File: src/rtl/muldiv_unit_if.sv
// muldiv_unit_if: operand/result bus between the register file and the RV32M multiply/divide unit
interface muldiv_unit_if #(
  parameter int XLEN   = 32,
  parameter int ADDR_W = 5
);
  logic              start;
  logic [2:0]        op;
  logic [XLEN-1:0]   operand_a;
  logic [XLEN-1:0]   operand_b;
  logic [ADDR_W-1:0] rd_in;
  logic              busy;
  logic              done;
  logic [XLEN-1:0]   result;
  logic [ADDR_W-1:0] rd_out;
  modport master (output start, op, operand_a, operand_b, rd_in, input busy, done, result, rd_out);
  modport slave  (input start, op, operand_a, operand_b, rd_in, output busy, done, result, rd_out);
endinterface

File: src/rtl/muldiv_unit.sv
// muldiv_unit: iterative RV32M multiply/divide, 32 radix-2 steps plus a sign-correction cycle
module muldiv_unit #(
  parameter int XLEN   = 32,
  parameter int ADDR_W = 5
) (
  input logic        clk,
  input logic        rst,
  muldiv_unit_if.slave bus
);
  typedef enum logic [1:0] {IDLE, CALC, DONE} state_t;
  state_t            r_state, w_next;
  logic [2:0]        r_op;
  logic [XLEN-1:0]   r_ma, r_mb, r_result;
  logic              r_neg, r_fin, r_busy, r_done;
  logic [4:0]        r_cnt;
  logic [2*XLEN-1:0] r_acc;
  logic [ADDR_W-1:0] r_rd;
  logic              w_accept, w_step, w_final;
  logic              w_a_sgn, w_b_sgn, w_an, w_bn, w_neg, w_ge;
  logic [XLEN-1:0]   w_ma, w_mb, w_quo, w_rem, w_res;
  logic [XLEN:0]     w_madd, w_trial, w_diff;
  logic [2*XLEN-1:0] w_mstep, w_dstep, w_prod;
  always_ff @(posedge clk)
    if (rst) r_state <= IDLE;
    else     r_state <= w_next;
  always_comb begin
    w_accept = r_state == IDLE && bus.start;
    w_step   = r_state == CALC && !r_fin;
    w_final  = r_state == CALC && r_fin;
    w_next   = w_accept ? CALC : w_final ? DONE : r_state == DONE ? IDLE : r_state;
  end
  // Operand signedness and result sign; a zero divisor keeps the quotient positive so DIV by 0 yields all ones
  always_comb begin
    w_a_sgn = bus.op == 3'b001 || bus.op == 3'b010 || bus.op == 3'b100 || bus.op == 3'b110;
    w_b_sgn = bus.op == 3'b001 || bus.op == 3'b100 || bus.op == 3'b110;
    w_an    = w_a_sgn && bus.operand_a[XLEN-1];
    w_bn    = w_b_sgn && bus.operand_b[XLEN-1];
    w_ma    = w_an ? -bus.operand_a : bus.operand_a;
    w_mb    = w_bn ? -bus.operand_b : bus.operand_b;
    w_neg   = bus.op[2] ? (bus.op[1] ? w_an : (w_an ^ w_bn) && bus.operand_b != '0) : w_an ^ w_bn;
  end
  // r_acc holds {hi, lo}: product halves for multiply, {remainder, dividend/quotient} for divide
  always_comb begin
    w_madd  = {1'b0, r_acc[2*XLEN-1:XLEN]} + (r_acc[0] ? {1'b0, r_ma} : '0);
    w_mstep = {w_madd, r_acc[XLEN-1:1]};
    w_trial = r_acc[2*XLEN-1:XLEN-1];
    w_ge    = w_trial >= {1'b0, r_mb};
    w_diff  = w_trial - {1'b0, r_mb};
    w_dstep = {w_ge ? w_diff[XLEN-1:0] : w_trial[XLEN-1:0], r_acc[XLEN-2:0], w_ge};
    w_prod  = r_neg ? -r_acc : r_acc;
    w_quo   = r_neg ? -r_acc[XLEN-1:0] : r_acc[XLEN-1:0];
    w_rem   = r_neg ? -r_acc[2*XLEN-1:XLEN] : r_acc[2*XLEN-1:XLEN];
    w_res   = r_op[2] ? (r_op[1] ? w_rem : w_quo) : (r_op == 3'b000 ? w_prod[XLEN-1:0] : w_prod[2*XLEN-1:XLEN]);
  end
  always_ff @(posedge clk)
    if (rst) begin
      r_op     <= '0;
      r_ma     <= '0;
      r_mb     <= '0;
      r_neg    <= 1'b0;
      r_cnt    <= '0;
      r_fin    <= 1'b0;
      r_acc    <= '0;
      r_rd     <= '0;
      r_result <= '0;
      r_busy   <= 1'b0;
      r_done   <= 1'b0;
    end else begin
      r_done <= w_final;
      if (w_accept) begin
        r_op   <= bus.op;
        r_ma   <= w_ma;
        r_mb   <= w_mb;
        r_neg  <= w_neg;
        r_cnt  <= 5'd31;
        r_fin  <= 1'b0;
        r_acc  <= {{XLEN{1'b0}}, bus.op[2] ? w_ma : w_mb};
        r_rd   <= bus.rd_in;
        r_busy <= 1'b1;
      end
      if (w_step) begin
        r_acc <= r_op[2] ? w_dstep : w_mstep;
        r_cnt <= r_cnt - 5'd1;
        r_fin <= r_cnt == 5'd0;
      end
      if (w_final) r_result <= w_res;
      if (r_state == DONE) r_busy <= 1'b0;
    end
  assign bus.busy   = r_busy;
  assign bus.done   = r_done;
  assign bus.result = r_result;
  assign bus.rd_out = r_rd;
endmodule

File: src/flat_wrapper.sv
// flat-port wrapper written by rule: the top's interface ports become plain ports
module muldiv_unit_flat 
#(
  parameter int XLEN   = 32,
  parameter int ADDR_W = 5
)
  (clk, rst, bus_start, bus_op, bus_operand_a, bus_operand_b, bus_rd_in, bus_busy, bus_done, bus_result, bus_rd_out);
  muldiv_unit_if #(.XLEN(XLEN), .ADDR_W(ADDR_W)) bus_i ();
  input logic clk;
  input logic rst;
  input wire logic [$bits(bus_i.start)-1:0] bus_start;
  input wire logic [$bits(bus_i.op)-1:0] bus_op;
  input wire logic [$bits(bus_i.operand_a)-1:0] bus_operand_a;
  input wire logic [$bits(bus_i.operand_b)-1:0] bus_operand_b;
  input wire logic [$bits(bus_i.rd_in)-1:0] bus_rd_in;
  output wire logic [$bits(bus_i.busy)-1:0] bus_busy;
  output wire logic [$bits(bus_i.done)-1:0] bus_done;
  output wire logic [$bits(bus_i.result)-1:0] bus_result;
  output wire logic [$bits(bus_i.rd_out)-1:0] bus_rd_out;
  assign bus_i.start = bus_start;
  assign bus_i.op = bus_op;
  assign bus_i.operand_a = bus_operand_a;
  assign bus_i.operand_b = bus_operand_b;
  assign bus_i.rd_in = bus_rd_in;
  assign bus_busy = bus_i.busy;
  assign bus_done = bus_i.done;
  assign bus_result = bus_i.result;
  assign bus_rd_out = bus_i.rd_out;
  muldiv_unit #(.XLEN(XLEN), .ADDR_W(ADDR_W)) u_core (.clk(clk), .rst(rst), .bus(bus_i));
endmodule
File: config.mk
export PLATFORM = asap7
export DESIGN_NAME = muldiv_unit_flat
export DESIGN_NICKNAME = d
export VERILOG_FILES = /design/src/rtl/muldiv_unit_if.sv /design/src/rtl/muldiv_unit.sv /design/src/flat_wrapper.sv
export SDC_FILE = /design/constraint.sdc
export NUM_CORES = 1
export LEC_CHECK = 0
export BUFFER_PORTS_ARGS = -buffer_cell BUFx4_ASAP7_75t_R
export CAP_MARGIN = 10
export CORE_MARGIN = 1.5
export CORE_UTILIZATION = 40
export CORNER = TC
export DETAILED_ROUTE_END_ITERATION = 6
export HOLD_SLACK_MARGIN = 6.0
export PLACE_DENSITY = 0.64
export SLEW_MARGIN = 20
export SYNTH_ARGS = -nofsm -noshare
export SYNTH_HDL_FRONTEND = slang
export SYNTH_SLANG_ARGS = --single-unit
File: constraint.sdc
# times in ps, capacitances in fF
create_clock -name clk -period 720 [get_ports clk]
set_input_delay 72 -clock clk [delete_from_list [all_inputs] [get_ports clk]]
set_output_delay 72 -clock clk [all_outputs]
set_load 1 [all_outputs]
==> results.txt, run 1 <==
- The flow ran to the end, and the final reports show no timing, DRC or antenna violations.
- Fraction of post-synthesis cell area in the top cell type by area: 0.187
- Final standard cell area without fillers: 295 sq um
- XNOR2x2_ASAP7_75t_R is the most common cell in the netlist.
* Per-cell routed wire length: 3.24 um
- M2 is the most crowded layer.
- The floorplan step set the die width to 29.4 um.
- Initial standard-cell utilization of the core: 0.404
- After layout, the minimum clock period comes to 558 ps.
* Share of synthesized cell area in and, or, nand and nor gates: 0.260
- Clock latency on the worst-skew pair, taken at its later pin, is 90 ps.
- Largest net degree at the start of global routing: 99
- Largest cells by area after synthesis: DFFHQNx1_ASAP7_75t_R (19%), XNOR2x2_ASAP7_75t_R (13%), OA211x2_ASAP7_75t_R (6.6%), AO21x1_ASAP7_75t_R (5.7%), AND2x2_ASAP7_75t_R (5.5%)
- After clock tree synthesis, the flow added hold-fix buffers numbering 0.
- M4 GRT Util: 0.0336
* Worst Path Class, Setup: register to register
- Tracing the worst setup path back leads to its startpoint at u_core.r_acc[40].
- # nets final: 2410
- Clock network fraction of design power: 0.282
- The floorplan has 97 rows.
- Number of H-tree levels: 4
- Count of pins over their slew limit: 0
- Counting flops with an async set or reset pin after synthesis yields a share of 0.
* Overflow left after global routing: 0
- IR analysis of the VDD net gives a maximum drop of 1800 uV.
- Share of cells above drive strength 1: 0.456
- Of the total power, the share spent switching nets is 0.358.
* Complex-gate fraction of the synthesized area: 0.303
- Setup violations remaining at the end of the flow were counted as 0.
* Worst hold-check slack: 21.7 ps
* CTS tree: built
- Setup_tns: 0 ps
* Worst relative slew slack: 0.199
* Adder and majority gate portion of the synthesized area: 0.0146
* Count of input and output buffers: 113
* Clock tree root driver cell: BUFx8_ASAP7_75t_R
* Number of violations reported at the end of detailed-routing iteration 0: 640
* Initial DRT Pass Iterations: 4
- Total placed instance area: 286 sq um
- Endpoint type of the worst setup path: register
- Clock transition at path regs: 16 ps
- Area Growth Syn to Fin: 5.63%
* Final Hold Violating Endpoints: 0
- Synthesis handed over a netlist of 2373 instances.
* Pin slew with the least headroom to its limit: 256 ps
* Xor/xnor cell area share of the yosys netlist: 0.157
* Maximum fanout encountered on the critical timing path: 32
* Worst Min Path Start: bus_op[1]
- The layout has 3453 filler cells.
- M2 Track Usage GR: 0.264
- Worst EP required: 787 ps
- In the routed layout, each cell is associated on average with a via count of 8.98.
- STA classifies the critical path startpoint as a register.
* Number of clock sinks seen by CTS: 179
* Crit Reg-Reg Startpoint: u_core.r_acc[40]
- For this run, the leading register cell type out of synthesis is DFFHQNx1_ASAP7_75t_R.
* Post-CTS setup-driven buffer insertion count: 0
* Routed vias: 23300
* Number of global-route vias before repair: 19700
- The analysis attributes to net switching a power of 0.000441 W.
- Syn Nets: 2450
- At the end of routability-driven placement, the weighted congestion stood at 0.633.
- Final worst path period share: 0.775
- Leading post-synthesis cells by instance count: XNOR2x2_ASAP7_75t_R (222), BUFx2_ASAP7_75t_R (188), AO21x1_ASAP7_75t_R (183)
- Flop pwr share: 0.308
- For this run, global-route usage on M3 was measured as 0.222.
- Count of state elements after synthesis: 179
- Max Buffers Root-to-Sink: 2
- Once detailed placement completed, the half-perimeter wirelength came to 6.57 mm.
- The tool flagged a number of max-cap violations equal to 0.
* Cell Int Power: 0.000792 W
- Between clock sinks in the finished design, the worst skew comes to 13.8 ps.
- Based on the critical path, the design can be clocked at up to 1790 MHz.
* Cell taking the most area after synthesis: DFFHQNx1_ASAP7_75t_R
- Die height: 29.4 um
- Post-synth design cell area: 280 sq um
* Largest family of logic cells by synthesized area: compound AO/OA/AOI/OAI gates
- The count of nets left with antenna violations once routing finished came out at 0.
* DRC violations left: 0
* Post-synthesis average cell area: 0.118 sq um
* Number of different library cells in the post-synthesis netlist: 48
- IO Pins: 114
- In this run the power density over the cells is 4170 nW/um^2.
- For this run, the register share of the synthesized area comes to 0.187.
- Setup repair after global routing left no endpoint under its margin.
- Measured in cells, the most critical reg-to-reg path has a length of 10.
* Overall Global Routing Usage: 0.112
* WP data arrival: 625 ps
- Global-route wire length before repair: 12.0 mm
* Number of stages on the worst hold path: 3
* Standby leakage power: 286 nW
- The core region is 692 sq um.
* Total Routed Length: 8.40 mm
* Full die area: 867 sq um
- Clock buffer count from CTS: 17
- Of the total power, combinational logic draws 0.410.
- In this run, post-CTS repair resized a total of 0 instances.
* Antenna diode count: 0
- Worst min-delay path class: input port to register
- Ys Warns: 1
==> layout by cell type (no fill, tap or decap), types with 25 or more instances in the layout <==
cell type | Yosys | routed
AO21x1_ASAP7_75t_R | 183 | 183
OAI21x1_ASAP7_75t_R | 41 | 41
XNOR2x2_ASAP7_75t_R | 222 | 222
AO32x1_ASAP7_75t_R | 50 | 50
AO221x1_ASAP7_75t_R | 32 | 32
INVx1_ASAP7_75t_R | 148 | 146
BUFx4_ASAP7_75t_R | 0 | 113
AND2x2_ASAP7_75t_R | 177 | 177
AOI21x1_ASAP7_75t_R | 42 | 42
AND3x1_ASAP7_75t_R | 109 | 109
OR3x1_ASAP7_75t_R | 112 | 112
AND4x1_ASAP7_75t_R | 38 | 38
OA21x2_ASAP7_75t_R | 128 | 128
XOR2x2_ASAP7_75t_R | 49 | 49
OR2x2_ASAP7_75t_R | 71 | 71
MAJx2_ASAP7_75t_R | 28 | 28
OA211x2_ASAP7_75t_R | 159 | 159
DFFHQNx1_ASAP7_75t_R | 179 | 176
NAND2x1_ASAP7_75t_R | 150 | 150
NOR2x1_ASAP7_75t_R | 76 | 76
BUFx3_ASAP7_75t_R | 14 | 25
OR4x1_ASAP7_75t_R | 36 | 36
==> cell type report <==
cell class              count  area, sq um  share of cell area
flip-flops and latches    179         52.3               0.177
multi-input cells        1840          206               0.696
clock inverters            10         2.22             0.00750
repair buffers            146         15.2              0.0514
clock buffers              22         6.47              0.0219
inverters                 149         6.58              0.0223
well taps                 243         7.09              0.0240
==> per-stage QoR <==
step	cells	worst slack, ps	util	power (W)
2_1_floorplan	2373	132	-	0.000811
3_5_place_dp	2556	174	0.414	0.000884
3_3_place_gp	2554	181	0.414	0.000880
5_1_grt	2589	149	0.427	0.00126
6_report	2589	162	0.427	0.00123
4_1_cts	2588	171	0.427	0.00122
==> worst max-delay path, stage by stage, from the launching register on <==
cell,delay [ps]
DFFHQNx1_ASAP7_75t_R,102
INVx1_ASAP7_75t_R,60
OA211x2_ASAP7_75t_R,63
AO21x1_ASAP7_75t_R,31
AOI22x1_ASAP7_75t_R,22
OA22x2_ASAP7_75t_R,30
AO21x1_ASAP7_75t_R,40
AND3x2_ASAP7_75t_R,93
AND2x2_ASAP7_75t_R,42
AO211x2_ASAP7_75t_R,24
AO32x1_ASAP7_75t_R,24
==> layer usage <==
layer  vias up  wire length, um
M7           -                0
M6           0                0
M5           0              241
M4         161              984
M3        1787             4020
M2       13000             3160
M1        8359                -
==> power groups by stage <==
stage | Sequential (W) | Clock, W | Combinational [W]
after detailed placement | 0.000387 | 0 | 0.000497
after floorplan | 0.000357 | 0 | 0.000453
after global placement | 0.000386 | 0 | 0.000493
final | 0.000380 | 0.000348 | 0.000506
after CTS | 0.000378 | 0.000348 | 0.000498
after global routing | 0.000381 | 0.000357 | 0.000521
==> sequential cells by signal, summed over array words and instances (netlist names) <==
signal,cells
u_core.r_cnt,5
u_core.bus.rd_out,5
u_core.bus.done,1
u_core.r_acc,64
u_core.bus.result,32
u_core.r_ma,32
u_core.r_mb,32
u_core.r_neg,1
u_core.r_op,3
u_core.r_fin,1
u_core.bus.busy,1
u_core.r_state,2
==> path summary, 6_finish.rpt <==
| check | end | slack (ps) |
|---|---|---|
| worst min register to register | u_core.bus.result[24] | 59 |
| worst min-delay path | u_core.r_neg | 22 |
| worst max-delay path | u_core.r_acc[54] | 162 |
| worst max register to register | u_core.r_acc[54] | 162 |
==> cells by family after synthesis <==
| group | after synthesis |
|---|---|
| and+or+nand+nor | 802 |
| DFF | 179 |
| AOI/OAI and AO/OA | 734 |
| xor gates and xnor gates | 274 |
| buffers and inverters | 354 |
| adders and majority gates | 30 |
(Power assumes the default switching activity.)
==> run 2: changes to the inputs <==
--- a/config.mk
+++ b/config.mk
@@ -5,6 +5,7 @@
 export SDC_FILE = /design/constraint.sdc
 export NUM_CORES = 1
 export LEC_CHECK = 0
+export ABC_AREA = 1
 export BUFFER_PORTS_ARGS = -buffer_cell BUFx4_ASAP7_75t_R
 export CAP_MARGIN = 10
 export CORE_MARGIN = 1.5
==> constraint.sdc (replaced) <==
# times in ps, capacitances in fF
create_clock -name clk -period 585 [get_ports clk]
set_input_delay 58.5 -clock clk [delete_from_list [all_inputs] [get_ports clk]]
set_output_delay 58.5 -clock clk [all_outputs]
set_load 1 [all_outputs]
==> results.txt, run 2 <==
- In the routed design, unresolved DRC markers number 0.
- Ys flop type: DFFHQNx1_ASAP7_75t_R
* Max reg flops: 64
- For this run, asynchronously set or reset flops after synthesis account for 0.
* Ys Warns: 1
- Worst min-delay path class: input port to register
- Summed over all cells, the static leakage comes to 314 nW.
- Top achievable clock speed: 2060 MHz
- The worst register-to-register path has a setup slack of 100 ps.
- Maximum resistive drop on vdd: 2070 uV
- The flow ran to the end, and the final reports show no timing, DRC or antenna violations.
* Number of global-route vias before repair: 22100
- The startpoint identified for the worst hold timing path is bus_operand_a[4].
- The worst path in the final design needs a cycle of 485 ps, including I/O delays and setup.
- Leaving out fill and tap cells, the most frequent cells in the layout are INVx1_ASAP7_75t_R (425), NAND2x1_ASAP7_75t_R (372), NOR2x1_ASAP7_75t_R (305).
* Crit Reg-Reg Startpoint: u_core.r_acc[0]
- The final max-slew violation count came to 0.
- Initial DRT Pass Iterations: 5
* CTS tree: built
- Post-CTS setup-driven buffer insertion count: 0
- The slowest stage of the critical path belongs to the cell DFFHQNx2_ASAP7_75t_R.
- In this run, CTS created clock tree buffers numbering 17.
- In the finished design, the share of the clock period the worst path needs comes to 0.829.
* Fraction of post-synthesis cell area in the top cell type by area: 0.164
* Total Routed Length: 9.42 mm
- After clock tree synthesis, the clock-pin slew on the worst setup and hold paths is 18 ps.
* Maximum fanout encountered on the critical timing path: 53
* Capture endpoint of the worst hold path: u_core.r_ma[4]
- Worst clock skew: 10.0 ps
* Number of nets still failing antenna checks after routing: 0
- Per-cell routed wire length: 2.89 um
- WP data arrival: 547 ps
* Library cell appearing most often on the critical path: NOR2x1_ASAP7_75t_R
- Traced cell by cell, the critical path runs through BUFx6f > NOR2x1 > XOR2x2 > NOR2x1 > NAND2x1 > NOR2x1 > NAND2x1 > INVx1 > OAI21x1 > AO21x1 > NAND2x1 > NOR2x1 > OAI21x1 > AOI21x1.
* Number of stages on the worst hold path: 3
- The H-tree generated during clock tree synthesis spans 4 levels.
* Number of endpoints failing setup at the final stage: 0
- Sorting the synthesized cells by area gives the leading types as DFFHQNx1_ASAP7_75t_R (16%), AOI21x1_ASAP7_75t_R (11%), NAND2x1_ASAP7_75t_R (10%), OAI21x1_ASAP7_75t_R (9.5%), NOR2x1_ASAP7_75t_R (8.4%).
- In this run the tightest slew margin relative to its limit is 0.277.
- Endpoint type of the worst setup path: register
- Counting distinct cell types in the post-synthesis netlist gives 42.
- Initial standard-cell utilization of the core: 0.406
- Clk Latency, worst-skew pair: 87 ps
- Area Growth Syn to Fin: 5.86%
* Worst Path Class, Setup: register to register
- For this run the aggregate overflow at the end of global routing stands at 0.
- Register area share after synthesis: 0.164
- HPWL after DPL: 7.77 mm
- Synthesis inferred 179 register bits.
* Max Buffers Root-to-Sink: 2
- In this run the critical register-to-register path is captured at u_core.r_acc[52].
- The count of buffers added on input and output ports is 113.
- Across every metal layer, demand over resource in global routing totals 0.115.
- INVx1_ASAP7_75t_R is the most common cell in the netlist.
- Most common cell after layout, fill and taps aside: INVx1_ASAP7_75t_R
- Worst EP required: 647 ps
- Number of violations reported at the end of detailed-routing iteration 0: 347
- In this design, the stage delay of the slowest critical-path cell is 72 ps.
* Vias/cell: 7.81
- Total power divided by cell area: 4760 nW/um^2
- At the end of routability-driven placement, the weighted congestion stood at 0.638.
- Element type at the critical path start: register
- Pin placement for this block handled 114 I/O pins.
- In this run the mean area of a mapped cell was 0.107 sq um.
- The die covers 971 sq um.
- Once layout is complete, the utilization of the core stands at 0.429.
* # nets final: 3069
- Antenna diode count: 0
* Count of hold-fix buffers inserted at cts: 6
- Entering global routing, the biggest net connects 68 pins.
* Clock tree root driver cell: BUFx8_ASAP7_75t_R
- Row generation in the floorplan step produced 103 rows.
- Number of clock sinks seen by CTS: 179
* Die height: 31.2 um
- Counting every net in the synthesized netlist gives 3043.
- The mapped netlist covers 317 sq um.
* Pin slew with the least headroom to its limit: 231 ps
- Worst hold-check slack: 13.6 ps
- The number of cells on the worst reg-to-reg path is 14.
- Setup repair after global routing left no endpoint under its margin.
- Final Hold Violating Endpoints: 0
- Summed over all failing endpoints, the final setup total negative slack is 0 ps.
- Leading post-synthesis cells by instance count: INVx1_ASAP7_75t_R (430), NAND2x1_ASAP7_75t_R (372), NOR2x1_ASAP7_75t_R (305)
- Cell taking the most area after synthesis: DFFHQNx1_ASAP7_75t_R
- Number of max-capacitance violations reported: 0
- Most flop-heavy register: u_core.r_acc
- The final route contains 25500 vias.
* Layout filler cell count: 4166
- Global-route wire length before repair: 13.5 mm
- Die Span X: 31.2 um
- Core area: 782 sq um
- In this run, post-CTS repair resized a total of 0 instances.
- Of the cells placed in the final design, the portion with a size suffix greater than 1 is 0.236.
* Cell count after synthesis: 2966
-- run 2: cell count changes after synthesis, sizes merged, moves of 97 or more --
cell	change
INV	+293
OA211	-139
OAI21	+218
XNOR2	-192
XOR2	+97
NOR2	+231
NAND2	+234
AOI21	+262
-- run 2: worst max-delay path, delay by kind of cell (launching register included) --
| kind | cells | cell delay, ps |
|---|---|---|
| AO/OA/AOI/OAI | 4 | 79 |
| AND/OR/NAND/NOR | 7 | 172 |
| flip-flops | 1 | 72 |
| buffers and inverters | 2 | 67 |
| XOR/XNOR | 1 | 49 |
-- run 2: cells by family (layout without fill, tap and decap cells) --
kind of cell | after synthesis | count (layout) | synth area share
and+or+nand+nor | 1022 | 1022 | 0.297
AOI/OAI and AO/OA | 987 | 987 | 0.342
buffers and inverters | 597 | 636 | 0.105
xor gates and xnor gates | 179 | 179 | 0.0905
DFF | 179 | 179 | 0.164
adders and majority gates | 2 | 2 | 0.00129
-- run 2: through the flow --
step,setup slack (ps),instance area [sq um],std cells,power (W)
global placement,121,327,3225,0.00118
finish,99.9,336,3263,0.00160
detailed placement,119,327,3225,0.00119
floorplan,188,317,2966,0.00108
global route,91.5,336,3263,0.00164
CTS,109,336,3263,0.00159
-- run 2: how the worst max path moves through the flow --
stage                                 from                to  slack, ps  cells past startpoint
after floorplan            u_core.r_acc[0]  u_core.r_acc[49]        188                     14
after global placement           bus_op[1]  u_core.r_acc[11]        121                     12
after detailed placement         bus_op[1]  u_core.r_acc[11]        119                     12
after CTS                 u_core.r_acc[33]  u_core.r_acc[45]        109                     13
after global routing       u_core.r_acc[0]  u_core.r_acc[60]         92                     14
final                      u_core.r_acc[0]  u_core.r_acc[52]        100                     14
-- run 2: routing by layer --
layer	wire length (um)	GRT usage	part of all wire
M2	3620	0.265	0.38
M6	4	0	0.00042
M5	252	0.0246	0.027
M4	987	0.0327	0.10
M7	0	0	0
M3	4560	0.233	0.48
-- run 2: power by group --
part / internal (W) / switching [W]
logic: 0.000289 / 0.000436
clock network: 0.000225 / 0.000189
registers: 0.000408 / 0.0000513
total: 0.000922 / 0.000676
-- run 2: area by class of cell --
| cell class | count | area, sq um | share of cell area |
|---|---|---|---|
| multi-input combinational | 2190 | 232 | 0.690 |
| clock inverter | 13 | 2.36 | 0.00703 |
| tap | 258 | 7.52 | 0.0224 |
| timing repair buffer | 162 | 16.4 | 0.0487 |
| inverter | 442 | 19.7 | 0.0588 |
| clock buffer | 19 | 5.72 | 0.0170 |
| sequential | 179 | 52.3 | 0.156 |
